[src/rtl/tt_um_serial_adder_seq.sv]
// ---------------------------------------------------------------------------
// tt_um_serial_adder_seq
//
// Bit-serial adder. Two operands are loaded from ui_in, then a rising edge on
// the start control sums them LSB-first, one bit per clock, over NBITS cycles.
// The sum lands in R (uo_out) and the final carry is presented as cout.
//
// Parameters
//   NBITS    : number of operand bits summed per run (1..8)
//
// Ports
//   clk      : clock, all state on the rising edge
//   rst_n    : asynchronous active-low reset
//   ena      : power-good indicator, unused
//   ui_in    : operand data bus
//   uio_in   : [0] load_a, [1] load_b, [2] start, [3] cin, [7:4] unused
//   uo_out   : result register R
//   uio_out  : [4] busy, [5] done, [6] cout, [7] last serial sum bit,
//              [3:0] tied low
//   uio_oe   : constant 8'hF0 (upper nibble driven)
// ---------------------------------------------------------------------------
module tt_um_serial_adder_seq #(
  parameter int NBITS = 8
) (
  input  logic       clk,
  input  logic       rst_n,
  input  logic       ena,
  input  logic [7:0] ui_in,
  input  logic [7:0] uio_in,
  output logic [7:0] uo_out,
  output logic [7:0] uio_out,
  output logic [7:0] uio_oe
);

  typedef enum logic [1:0] {
    IDLE = 2'd0,
    RUN  = 2'd1,
    DONE = 2'd2
  } state_t;

  localparam logic [2:0] LAST_IDX = 3'(NBITS - 1);

  // Control decode
  logic load_a;
  logic load_b;
  logic start;
  logic cin;
  logic any_load;
  logic start_evt;

  assign load_a   = uio_in[0];
  assign load_b   = uio_in[1];
  assign start    = uio_in[2];
  assign cin      = uio_in[3];
  assign any_load = load_a | load_b;

  // Registered state
  state_t     state_q, state_d;
  logic [7:0] a_q, a_d;
  logic [7:0] b_q, b_d;
  logic [7:0] r_q, r_d;
  logic       c_q, c_d;
  logic [2:0] i_q, i_d;
  logic       sum_q, sum_d;
  logic       s_prev_q;
  logic       armed_q;
  logic       busy_q;
  logic       done_q;

  // armed_q stays low after reset until start has been seen low once, so a
  // start held high across reset release cannot look like a fresh edge even
  // though s_prev_q itself resets to 0.
  assign start_evt = start & ~s_prev_q & armed_q;

  // Serial bit slice
  logic bit_a;
  logic bit_b;
  logic bit_s;
  logic bit_c;

  always_comb begin
    bit_a = a_q[i_q];
    bit_b = b_q[i_q];
    bit_s = bit_a ^ bit_b ^ c_q;
    bit_c = (bit_a & bit_b) | (bit_a & c_q) | (bit_b & c_q);
  end

  // Next-state and datapath
  always_comb begin
    state_d = state_q;
    a_d     = a_q;
    b_d     = b_q;
    r_d     = r_q;
    c_d     = c_q;
    i_d     = i_q;
    sum_d   = sum_q;

    case (state_q)
      IDLE, DONE: begin
        if (any_load) begin
          // Loads win over a coincident start; that start is simply lost.
          if (load_a) a_d = ui_in;
          if (load_b) b_d = ui_in;
          state_d = IDLE;
        end else if (start_evt) begin
          state_d = RUN;
          c_d     = cin;
          i_d     = '0;
          r_d     = '0;
        end
      end

      RUN: begin
        // Only bits 0..NBITS-1 are ever indexed, so R above NBITS stays 0.
        r_d[i_q] = bit_s;
        c_d      = bit_c;
        sum_d    = bit_s;
        i_d      = i_q + 3'd1;
        if (i_q == LAST_IDX) begin
          state_d = DONE;
        end
      end

      default: begin
        state_d = IDLE;
      end
    endcase
  end

  always_ff @(posedge clk or negedge rst_n) begin
    if (!rst_n) begin
      state_q  <= IDLE;
      a_q      <= '0;
      b_q      <= '0;
      r_q      <= '0;
      c_q      <= 1'b0;
      i_q      <= '0;
      sum_q    <= 1'b0;
      s_prev_q <= 1'b0;
      armed_q  <= 1'b0;
      busy_q   <= 1'b0;
      done_q   <= 1'b0;
    end else begin
      state_q  <= state_d;
      a_q      <= a_d;
      b_q      <= b_d;
      r_q      <= r_d;
      c_q      <= c_d;
      i_q      <= i_d;
      sum_q    <= sum_d;
      s_prev_q <= start;
      if (!start) armed_q <= 1'b1;
      // Status flags registered from the next state so they track it exactly.
      busy_q   <= (state_d == RUN);
      done_q   <= (state_d == DONE);
    end
  end

  assign uo_out  = r_q;
  assign uio_out = {sum_q, c_q, done_q, busy_q, 4'b0000};
  assign uio_oe  = 8'hF0;

  logic unused_ok;
  assign unused_ok = &{1'b0, ena, uio_in[7:4]};

endmodule
[config.mk]
export PLATFORM = asap7
export DESIGN_NAME = tt_um_serial_adder_seq
export DESIGN_NICKNAME = d
export VERILOG_FILES = /design/src/rtl/tt_um_serial_adder_seq.sv
export SDC_FILE = /design/constraint.sdc
export NUM_CORES = 1
export LEC_CHECK = 0
export CELL_PAD_IN_SITES_DETAIL_PLACEMENT = 2
export CELL_PAD_IN_SITES_GLOBAL_PLACEMENT = 2
export CORE_ASPECT_RATIO = 1.1
export CORE_MARGIN = 1.5
export CORE_UTILIZATION = 43
export CORNER = BC
export DETAILED_ROUTE_END_ITERATION = 6
export DONT_BUFFER_PORTS = 1
export GPL_TIMING_DRIVEN = 0
export PLACE_DENSITY = 0.87
export SLEW_MARGIN = 20
export SYNTH_ARGS = -nofsm -noshare
export SYNTH_HDL_FRONTEND = slang
export SYNTH_SLANG_ARGS = --single-unit
[constraint.sdc]
# times in ps, capacitances in fF
create_clock -name clk -period 458 [get_ports clk]
set_input_delay 68.7 -clock clk [delete_from_list [all_inputs] [get_ports clk]]
set_output_delay 68.7 -clock clk [all_outputs]
set_load 2 [all_outputs]
=== Yosys cells after proc, flatten, opt, wreduce, memory -nomap -nowiden ===
Index checks and enable logic that the tools add are counted.

* Register bits: 35
* Logic and storage cells: 59

* $add $sub $neg: 1
* Magnitude comparators: 2
* Equal/unequal tests: 7
* Multiplexer cells: 20
* Bitwise logic cells: 11
* Reduce and logical (&&, ||, !) cells: 7

{| class="wikitable"
|+ Operators with widths
! cell !! count
|-
| $mux W8 || 2
|-
| $pmux W8 S2 || 1
|-
| $reduce_and A3 Y1 || 3
|-
| $bwmux W8 || 1
|-
| $bmux W1 S3 || 2
|-
| $mux W2 || 3
|-
| $mux W3 || 2
|-
| $pmux W3 S2 || 1
|-
| $and A1 B1 Y1 || 5
|-
| $mux W1 || 5
|-
| $eq A2 B1 Y1 const B || 2
|-
| $eq A2 B2 Y1 const B || 2
|-
| $lt A3 B4 Y1 const B || 1
|-
| $ne A2 B2 Y1 const B || 2
|-
| $pmux W2 S2 || 1
|-
| $add A3 B1 Y3 const B || 1
|-
| $demux W1 S3 || 1
|-
| $eq A3 B3 Y1 const B || 1
|-
| $ge A3 B1 Y1 const B || 1
|-
| $or A1 B1 Y1 || 3
|-
| $logic_not A2 Y1 || 1
|-
| $pmux W1 S2 || 1
|-
| $reduce_bool A2 Y1 || 1
|-
| $reduce_or A2 Y1 || 1
|-
| 3 further kinds || 4
|}

=== Depth between registers and ports, before layout ===
Gate-level depths: netlist of run 1.

* Depth in word-level cells: 7
* Gate-level depth with buffers: 8
* Gate-level depth less buffers: 7

=== Worst setup path after synthesis of run 1 ===
OpenSTA, ideal clock, no wires.

* Path type: flip-flop to flip-flop
* From: reg i_q[1]
* To: reg sum_q
* Setup time: 14.8 ps
* Data arrival time: 251.6 ps
* Required time: 443.2 ps
* Path slack: 191.6 ps
* Cell stages (with the launch flop): 9
* Path buffers: 1
* Path through: DFFASRHQNx1 > BUFx2 > NOR2x1 > AO21x1 > AO221x1 > OAI21x1 > FAx1 > AND3x1 > AO21x1

* Cells in the longest elaborated chain, start to end: 4

{| class="wikitable"
|+ Ends and longest elaborated chain
! element !! line !! source
|-
| start, declared || 63 || <nowiki>logic [2:0] i_q, i_d;</nowiki>
|-
| start signal, assigned || 149 || <nowiki>i_q <= i_d;</nowiki>
|-
| $bmux W1 S3 (on tied branches) || 82, 83 ||
|-
| $mux W1 (on tied branches) || 82, 83 ||
|-
| $xor A1 B1 Y1 (*) (2 in series) || 84 || <nowiki>bit_s = bit_a ^ bit_b ^ c_q;</nowiki>
|-
| net bit_s || 78 || <nowiki>logic bit_s;</nowiki>
|-
| end signal, assigned || 150 || <nowiki>sum_q <= sum_d;</nowiki>
|-
| end, declared || 64 || <nowiki>logic sum_q, sum_d;</nowiki>
|}

Mark *: on every way through the listed nets, which the timed path passes. The rest lies on a longest branch. The select of a mux whose other input is x is not followed.
A chain may end at the register's enable or synchronous reset.

=== Worst setup path after layout of run 1 ===
Same ends and word-level chain as after synthesis.

==> results of run 1 <==
==> sequential cells by signal, summed over array words and instances, names as in the netlist <==
name,count
c_q,1
sum_q,1
s_prev_q,1
armed_q,1
busy_q,1
done_q,1
a_q,8
i_q,3
b_q,8
uo_out,8
==> cells in the mapped netlist <==
library cell	count
AND2x2	5
AND3x1	15
AND5x1	2
AND5x2	1
AO21x1	17
AO221x1	1
AO22x1	2
AO32x1	5
AOI21x1	4
BUFx2	23
BUFx3	2
BUFx6f	2
DFFASRHQNx1	33
FAx1	1
INVx1	27
NAND2x1	17
NOR2x1	4
OA211x2	6
OA21x2	9
OAI21x1	4
OR2x2	1
OR3x1	5
OR3x4	1
OR5x1	4
TIEHIx1	1
TIELOx1	1
==> worst paths after layout <==
kind                            cells past startpoint                     to
worst max register to register                      8      sum_q$_DFFE_PN0P_
worst max-delay path                                8      sum_q$_DFFE_PN0P_
worst min register to register                      1    armed_q$_DFFE_PN0N_
max in group asynchronous                           0  uo_out[6]$_DFFE_PN0P_
worst min-delay path                                0     b_q[7]$_DFFE_PN0P_
min in group clk                                    0     s_prev_q$_DFF_PN0_
==> metrics by stage <==
step,hold slack (ps),cell area [sq um],util (%),instances,setup WS (ps)
detailed placement,39.9,30.0,51.3,294,156
global placement,39.5,30.0,51.3,294,159
floorplan,37.6,28.3,-,236,192
CTS,9.24,30.6,52.5,302,152
finish,8.96,30.6,52.5,302,151
global route,6.37,30.6,52.5,302,138
==> cell families after synthesis <==
family | after synthesis | synth area share [%]
buffers and inverters | 54 | 12.6
AOI/OAI and AO/OA | 48 | 19.1
DFF | 33 | 47.4
adders and majority gates | 1 | 0.773
and+or+nand+nor | 55 | 19.8
other | 2 | 0.331
==> area by class of cell <==
type / instances / area (sq um)
Multi-Input combinational cell: 104 / 10.5
Tie cell: 45 / 1.97
Clock buffer: 7 / 0.612
Fill cell: 418 / 27.7
Clock inverter: 1 / 0.0729
Inverter: 27 / 1.18
Buffer: 27 / 2.14
Tap cell: 58 / 1.69
Sequential cell: 33 / 12.5
==> report_power, final <==
part	switching, uW	internal, uW	total [uW]
logic	167	137	304
registers	29.3	177	206
clock network	37.1	28.4	65.5
==> worst register-to-register path, delay by kind of cell (launching register included) <==
| kind | cells | stage delay (ps) |
|---|---|---|
| DFF | 1 | 45 |
| AOI/OAI and AO/OA | 4 | 65 |
| buffers and inverters | 1 | 28 |
| adders and majority gates | 1 | 98 |
| and+or+nand+nor | 2 | 57 |
==> metal layers <==
layer | global-route usage [%] | up-vias | part of all wire (%)
M1 | - | 685 | -
M2 | 11.3 | 984 | 37
M3 | 13.2 | 83 | 51
M4 | 2.72 | 25 | 8.5
M5 | 2.18 | 0 | 4.3
M6 | 0 | 0 | 0
M7 | 0 | - | 0
==> metrics.csv, run 1 <==
metric,value,unit
arrival time worst endpoint,331,ps
area grow syn2layout,16.1,%
WS Path Type,reg2reg,
"most common cell after layout, fill and taps aside",TIEHIx1,
cts repair resizes,0,
top cell type's share of synthesized area,47.4,%
die footprint,117,sq um
grt ovf,0,
worst-path maximum fanout,10,
n_diodes,0,
Placeable Area,58.3,sq um
FMAX,3.26,GHz
Fin Setup TNS,0,ps
Rows,29,
M4 WL,47,um
clock period minus worst slack,307,ps
Top delay family on crit path,adder cells,
CTS tree,built,
clock latency on the worst-skew pair,39,ps
count of state elements after synthesis,33,
critical path capture point type,flip-flop,
hold buffers post-CTS,0,
leak pwr,0.0140,uW
Slew Limit Fails,0,
Die X,10.5,um
# IOs,43,
Synth Area per Inst,0.137,sq um
Worst EP required,483,ps
RSZ-0062 raised after global routing,no,
Synth Instances,193,
vias,1777,
Netlist Area Pre-Place,26.4,sq um
wl on M2,203,um
"Reg clk slew, reported paths",24,ps
most frequent cells in the layout,"TIEHIx1 (37), DFFASRHQNx1 (33), BUFx2 (29)",
Slew HR,57.8,%
first-pass GRT wire length,893,um
TritonCTS buffer count,5,
"Seq/Total Area, Yosys",47.4,%
clock tree buffer depth,2,
H-tree lvl count,2,
DR iter-0 viols,59,
crit path cell chain,"BUFx2, NOR2x1, AO21x1, AO221x1, OAI21x1, FAx1, AND3x1, AO21x1",
clk sinks,33,
CP Launch Point,i_q[1]$_DFFE_PN0P_,
reg2reg setup slack,151,ps
Slew @ Worst Pin,135,ps
initial core utilization,45.2,%
DRT Pass-1 Iters,3,
Setup Skew,3.67,ps
CP max stage cell,FAx1,
Chip Height,11.2,um
wire per inst,1.84,um
routed wire length,556,um
period utilization,67.0,%
Worst VDD drop,2870,uV
max-cap violations,0,
final setup fails,0,
synth warn,1,
GP Congestion,0.520,
wire length on M3,282,um
post-route ant nets,0,
Worst Hold Class,in2async,
layout net count,263,
DR DRC count,0,
postcts setup bufs,0,
final hold viol count,0,
CP Launch Type,flip-flop,
Vias/cell,5.88,
Total GRT Usage,6.06,%
status,"complete, no violations",
vias in the first global route,1829,
Crit path top cell by count,AO21x1,
CP bufs+invs,1,
DP Wirelength,436,um
overall power,575,uW
buffers added on ports,0,
pin count of the biggest net entering global routing,34,
largest area contributor in the netlist,DFFASRHQNx1,
Root Buffer Master,BUFx2,
Synth cell types,26,
"slowest stage delay, CP",98,ps
pwr/cell area,18800,nW/um^2
RR Startpoint,i_q[1]$_DFFE_PN0P_,
top post-synthesis cells by area,"DFFASRHQNx1 (47%), BUFx2 (6.4%), AO21x1 (5.6%), NAND2x1 (5.6%), AND3x1 (5.0%)",
share of layout cells above drive strength 1,23.8,%
(Power assumes the default switching activity.)
==> run 2: changes to the inputs <==
CORE_UTILIZATION = 40   (was 43)
PLACE_DENSITY = 0.82   (was 0.87)
clock period = 295 ps   (was 458 ps; I/O delays follow)
==> run 2 against run 1 <==
Sequential power grew 55%. Die area is 5.4% higher. Via count grew 2.6%. Sequential share of layout area fell by 0.37 points. First-iteration DRC count down 36%. Critical endpoint unchanged. Largest cell class unchanged.
==> metrics.csv, run 2 (synthesis gave the netlist of run 1 again) <==
metric,value,unit,change
vias in the first global route,1747,,-4.5%
Worst Hold Class,in2reg,,
worst-path maximum fanout,10,,unchanged
clk sinks,33,,unchanged
Total GRT Usage,5.90,%,-0.16 points
period utilization,84.0,%,+17 points
clock latency on the worst-skew pair,37,ps,about the same
Root Buffer Master,BUFx2,,
clock period minus worst slack,248,ps,-58.8 ps
GP Congestion,0.524,,+0.63%
routed wire length,578,um,+4.0%
leak pwr,0.0141,uW,+0.73%
buffers added on ports,0,,unchanged
pin count of the biggest net entering global routing,34,,unchanged
DR DRC count,0,,unchanged
FMAX,4.03,GHz,+24%
Finished Cell Area,30.9,sq um,+0.90%
arrival time worst endpoint,273,ps,-59 ps
RSZ-0062 raised after global routing,no,,
worst hold endpoint,s_prev_q$_DFF_PN0_,,
die footprint,124,sq um,+5.4%
Slew @ Worst Pin,107,ps,-27.5 ps
Vias/cell,5.92,,+0.65%
multi-input logic area,10.5,sq um,unchanged
R2R Path End,sum_q$_DFFE_PN0P_,,
DR iter-0 viols,38,,-36%
Die X,10.7,um,+2.6%
status,"complete, no violations",,
CP Launch Type,flip-flop,,
area grow syn2layout,17.2,%,
grt ovf,0,,unchanged
reg2reg setup slack,47,ps,-104 ps
filler instances,462,,+11%
Worst VDD drop,5140,uV,+79%
HP Start,uio_in[2],,
Worst EP required,320,ps,-163 ps
overall power,915,uW,+59%
hold path cells,1,,
n_diodes,0,,unchanged
Rows,31,,+6.9%
DP Wirelength,451,um,+3.5%
final setup fails,0,,unchanged
most frequent cells in the layout,"TIEHIx1 (37), DFFASRHQNx1 (33), BUFx2 (31)",,
register area,12.5,sq um,unchanged
clock tree buffer depth,2,,unchanged
Slew HR,66.4,%,+8.6 points
DRT Pass-1 Iters,4,,+1
TritonCTS buffer count,5,,unchanged
wire per inst,1.88,um,+1.9%
post-route ant nets,0,,unchanged
WS Path Type,reg2reg,,
H-tree lvl count,2,,unchanged
initial core utilization,40.8,%,-4.4 points
CTS tree,built,,
Slew Limit Fails,0,,unchanged
# IOs,43,,unchanged
"Reg clk slew, reported paths",22,ps,-2 ps
layout net count,266,,+1.1%
pwr/cell area,29600,nW/um^2,+58%
"most common cell after layout, fill and taps aside",TIEHIx1,,
final hold viol count,0,,unchanged
share of layout cells above drive strength 1,24.4,%,+0.62 points
max-cap violations,0,,unchanged
vias,1824,,+2.6%
first-pass GRT wire length,897,um,+0.45%
RR Startpoint,i_q[1]$_DFFE_PN0P_,,
"Cell Area, Placed",30.1,sq um,+0.39%
Placeable Area,64.6,sq um,+11%
Chip Height,11.5,um,+2.7%
critical path capture point type,flip-flop,,
cts repair resizes,0,,unchanged
Reg2Reg Depth,9,,+1
Setup Skew,3.45,ps,-0.220 ps
-- run 2: cell count changes in the layout (fill, tap and decap cells not counted) --
cell	delta
BUFx2	+2
BUFx3	+1
INVx3	-1
-- run 2: repair_timing --
action,CTS,global route
endpoints found under the setup margin,5,0
hold buffers,2,0
hold endpoints to repair,35,0
setup buffers,1,0
-- run 2: report_power, final --
| group | internal (uW) | leakage [uW] | switching (uW) |
|---|---|---|---|
| logic | 229 | 0.00981 | 270 |
| registers | 275 | 0.00383 | 44.8 |
| clock network | 42.3 | 0.000413 | 54.2 |
-- run 2: area by class of cell --
type	count	share of cell area, %
clock buffer	7	1.98
multi-input combinational	104	33.9
tap	62	5.85
tie	45	6.36
buffer	27	6.93
sequential	33	40.5
inverter	27	3.82
timing repair buffer	3	0.754
-- run 2: stage by stage --
stage	utilization [%]	hold slack, ps	setup TNS [ps]	instances	setup slack [ps]
floorplan	-	27.3	0	236	28.6
global placement	46.5	28.3	-4.91	298	-4.91
detailed placement	46.5	28.3	-16.7	298	-9.55
CTS	47.8	3.74	0	308	47.4
global route	47.8	1.74	0	308	35.6
finish	47.8	4.39	0	308	47.1
-- run 2: worst max path at each step --
stage | start | endpoint | cells past startpoint
detailed placement | i_q[1]$_DFFE_PN0P_ | sum_q$_DFFE_PN0P_ | 8
global route | i_q[1]$_DFFE_PN0P_ | sum_q$_DFFE_PN0P_ | 9
floorplan | i_q[1]$_DFFE_PN0P_ | sum_q$_DFFE_PN0P_ | 8
CTS | i_q[1]$_DFFE_PN0P_ | sum_q$_DFFE_PN0P_ | 9
finish | i_q[1]$_DFFE_PN0P_ | sum_q$_DFFE_PN0P_ | 9
global placement | i_q[1]$_DFFE_PN0P_ | sum_q$_DFFE_PN0P_ | 8
-- run 2: worst max-delay path, stage by stage, from the launching register on --
cell,delay (ps)
DFFASRHQNx1,44
BUFx2,28
NOR2x1,27
AO21x1,20
AO221x1,25
OAI21x1,9
FAx1,30
BUFx3,22
AND3x1,19
AO21x1,12
-- run 2: routing by layer --
metal	track usage [%]	vias to the layer above	wire (um)
M4	2.63	29	52
M6	0	0	0
M1	-	690	-
M5	1.88	0	21
M7	0	-	0
M2	11.2	1025	204
M3	12.9	80	300
==> run 3: changes to the inputs <==
ABC_AREA = 1   (was unset)
CORE_UTILIZATION = 37   (was 40)
PLACE_DENSITY = 0.78   (was 0.82)
clock period = 221 ps   (was 295 ps; I/O delays follow)
==> run 3 against run 2 <==
The run now ends with setup timing unresolved. First-iteration DRC count is the same. Global-route usage shrank 0.75 points. Sequential power grew 32%. Combinational power grew 83%. Synthesized cell count grew 11%. Utilization shrank 1.1 points. Flip-flop and latch count is the same. Sequential share of layout area shrank 6.5 points. Clock skew grew 0.90 ps. Clock power grew 82%. Power grew 65%. Final cell count grew 14%. Largest cell class is now multi-input combinational cells. Largest power group unchanged. Highest routed layer unchanged.
==> metrics.csv, run 3 <==
metric,value,unit,change
worst setup margin,-0.925,ps,-48.1 ps
max-cap violations,0,,unchanged
H-tree lvl count,2,,unchanged
DR DRC count,0,,unchanged
final setup fails,2,,+2
# IOs,43,,unchanged
DRT Pass-1 Iters,4,,unchanged
Post-synth ARST share,100,%,unchanged
RSZ-0062 raised after global routing,yes,,
pin count of the biggest net entering global routing,34,,unchanged
TritonCTS buffer count,5,,unchanged
count of state elements after synthesis,33,,unchanged
hold path cells,2,,+1
clock tree buffer depth,2,,unchanged
top post-synthesis cells by area,"DFFASRHQNx1 (41%), NOR2x1 (14%), OAI21x1 (10%), AO21x1 (5.2%), BUFx2 (4.1%)",,
share of layout cells above drive strength 1,26.1,%,+1.8 points
DP Cell Count,325,,+9.1%
"most common cell after layout, fill and taps aside",NOR2x1,,
vias in the first global route,1995,,+14%
Synth Area per Inst,0.142,sq um,+3.9%
Rows,34,,+9.7%
reg2reg setup slack,-0.9,ps,-48 ps
initial core utilization,38.6,%,-2.3 points
Slew Limit Fails,0,,unchanged
clock latency on the worst-skew pair,38,ps,about the same
"Reg clk slew, reported paths",24,ps,+2 ps
pwr/cell area,41100,nW/um^2,+39%
CTS tree,built,,
pre-CTS setup slack,-14.5,ps,-4.97 ps
Worst VDD drop,10200,uV,+98%
Vias/cell,5.39,,-9.0%
WS Path Type,reg2reg,,
most common library cells after synthesis,"NOR2x1 (47), DFFASRHQNx1 (33), OAI21x1 (27)",,
most frequent cell after synthesis,NOR2x1,,
leak pwr,0.0174,uW,+24%
final hold viol count,0,,unchanged
Worst Hold Class,in2reg,,
Fin Setup TNS,-1.45,ps,-1.45 ps
area grow syn2layout,21.2,%,
Clk pwr share,11.6,%,+1.1 points
DR iter-0 viols,38,,unchanged
FMAX,4.51,GHz,+12%
die footprint,146,sq um,+18%
RR Startpoint,i_q[0]$_DFFE_PN0P_,,
Reg2Reg Depth,11,,+2
sequential share of power,27.9,%,-7.0 points
most frequent cells in the layout,"NOR2x1 (45), TIEHIx1 (37), BUFx2 (34)",,
layout net count,302,,+14%
R2R Path End,uo_out[4]$_DFFE_PN0P_,,
Total GRT Usage,5.15,%,-0.75 points
worst-path maximum fanout,5,,-5
worst hold slack,5.54,ps,+1.15 ps
critical path capture point type,flip-flop,,
Slew @ Worst Pin,105,ps,-2.61 ps
worst hold endpoint,s_prev_q$_DFF_PN0_,,
Setup Skew,4.35,ps,+0.895 ps
Chip Height,12.5,um,+8.6%
P_int,831,uW,+52%
switching pwr,681,uW,+84%
CP Launch Type,flip-flop,,
violated checks,setup timing,,
Combinational Power Share,60.5,%,+6.0 points
largest area contributor in the netlist,DFFASRHQNx1,,
"Seq/Total Area, Yosys",41.2,%,-6.3 points
arrival time worst endpoint,249,ps,-24 ps
post-route ant nets,0,,unchanged
HP Start,uio_in[2],,
status,"complete, but fails checks",,
Root Buffer Master,BUFx2,,
top cell type's share of synthesized area,41.2,%,-6.3 points
synth warn,1,,unchanged
Synth Instances,214,,+11%
routed wire length,578,um,unchanged
Worst EP required,248,ps,-72 ps
Slew HR,67.2,%,+0.82 points
n_diodes,0,,unchanged
wire per inst,1.65,um,-12%
Placeable Area,78.8,sq um,+22%
clock period minus worst slack,222,ps,-25.9 ps
Synth cell types,28,,+7.7%
Most used DFF post-synth,DFFASRHQNx1,,
GP Congestion,0.527,,+0.55%
Die X,11.6,um,+8.4%
DP Wirelength,430,um,-4.7%
period utilization,100,%,+16 points
clk sinks,33,,unchanged
vias,1891,,+3.7%
first-pass GRT wire length,945,um,+5.4%
buffers added on ports,0,,unchanged
Netlist Area Pre-Place,30.4,sq um,+15%
grt ovf,0,,unchanged
switching part of the total power,45.0,%,+4.7 points
Final Non-Filler Cells,351,,+14%
## run 3: changes by cell type in the layout (fill, tap and decap cells not counted), sizes merged, moves of 7 or more
cell   change
NOR2      +47
OAI21     +23
AND3      -15
BUF       +15
OA21       -8
INV        -7
## run 3: kinds of logic after synthesis
group,synth area share [%]
buf+inv,12.4
compound gates,19.0
fa+ha+maj,0.671
other cells,0.288
flops,41.2
simple gates,26.5
## run 3: per-stage QoR
stage | util, % | area [sq um] | total power, uW
after CTS | 46.6 | 36.7 | 1520
after global placement | 43.5 | 34.3 | 1220
after detailed placement | 43.5 | 34.3 | 1230
after global routing | 46.7 | 36.8 | 1580
final | 46.7 | 36.8 | 1510
after floorplan | - | 32.3 | 1160
## run 3: how the worst max path moves through the flow
stage | slack (ps) | from | to | cells after the start
final | -0.9 | i_q[0]$_DFFE_PN0P_ | uo_out[4]$_DFFE_PN0P_ | 11
after global routing | -9 | i_q[0]$_DFFE_PN0P_ | uo_out[4]$_DFFE_PN0P_ | 11
after CTS | -2 | i_q[0]$_DFFE_PN0P_ | uo_out[3]$_DFFE_PN0P_ | 11
after detailed placement | -15 | i_q[0]$_DFFE_PN0P_ | uo_out[6]$_DFFE_PN0P_ | 10
after global placement | -13 | i_q[0]$_DFFE_PN0P_ | uo_out[5]$_DFFE_PN0P_ | 10
after floorplan | 0.6 | i_q[0]$_DFFE_PN0P_ | uo_out[7]$_DFFE_PN0P_ | 10
## run 3: cell type report
type                       count  area [sq um]
clock buffer                   8         0.904
timing repair buffer          19          1.59
tap                           68          1.98
inverter                      20          1.17
tie                           45          1.97
sequential                    33          12.5
buffer                        25          2.55
multi-input combinational    133          14.2
fill                         520          42.0
## run 3: power groups by stage
stage	combinational [uW]	clock [uW]	sequential, uW
after floorplan	738	0	421
after global placement	797	0	427
after detailed placement	804	0	428
after CTS	921	177	423
after global routing	964	184	429
final	915	176	422
## run 3: metal layers
layer  vias up  wire length [um]  track usage [%]
M1         744                 -                -
M4          32                36             1.58
M5           0                32             1.93
M2        1041               201             9.81
M7           -                 0                0
M6           0                 0                0
M3          74               306             11.6
## run 3: critical path: stages, from the launching register on
cell and delay (ps):
DFFASRHQNx1 54, INVx2 15, BUFx6f 17, NOR2x1 9, OAI21x1 11, AOI21x1 10
NOR2x1 12, FAx1 29, BUFx3 18, BUFx3 17, NAND3x1 9, OAI21x1 7
## run 3: repair_timing
item                                   in CTS  in global routing
setup endpoints to repair                  10                  9
pin swaps                                   2                  0
endpoints found under the hold margin      51                  0
gates resized for setup                    12                  0
setup buffers                               5                  1
gates cloned                                2                  0
hold buffers                               11                  0
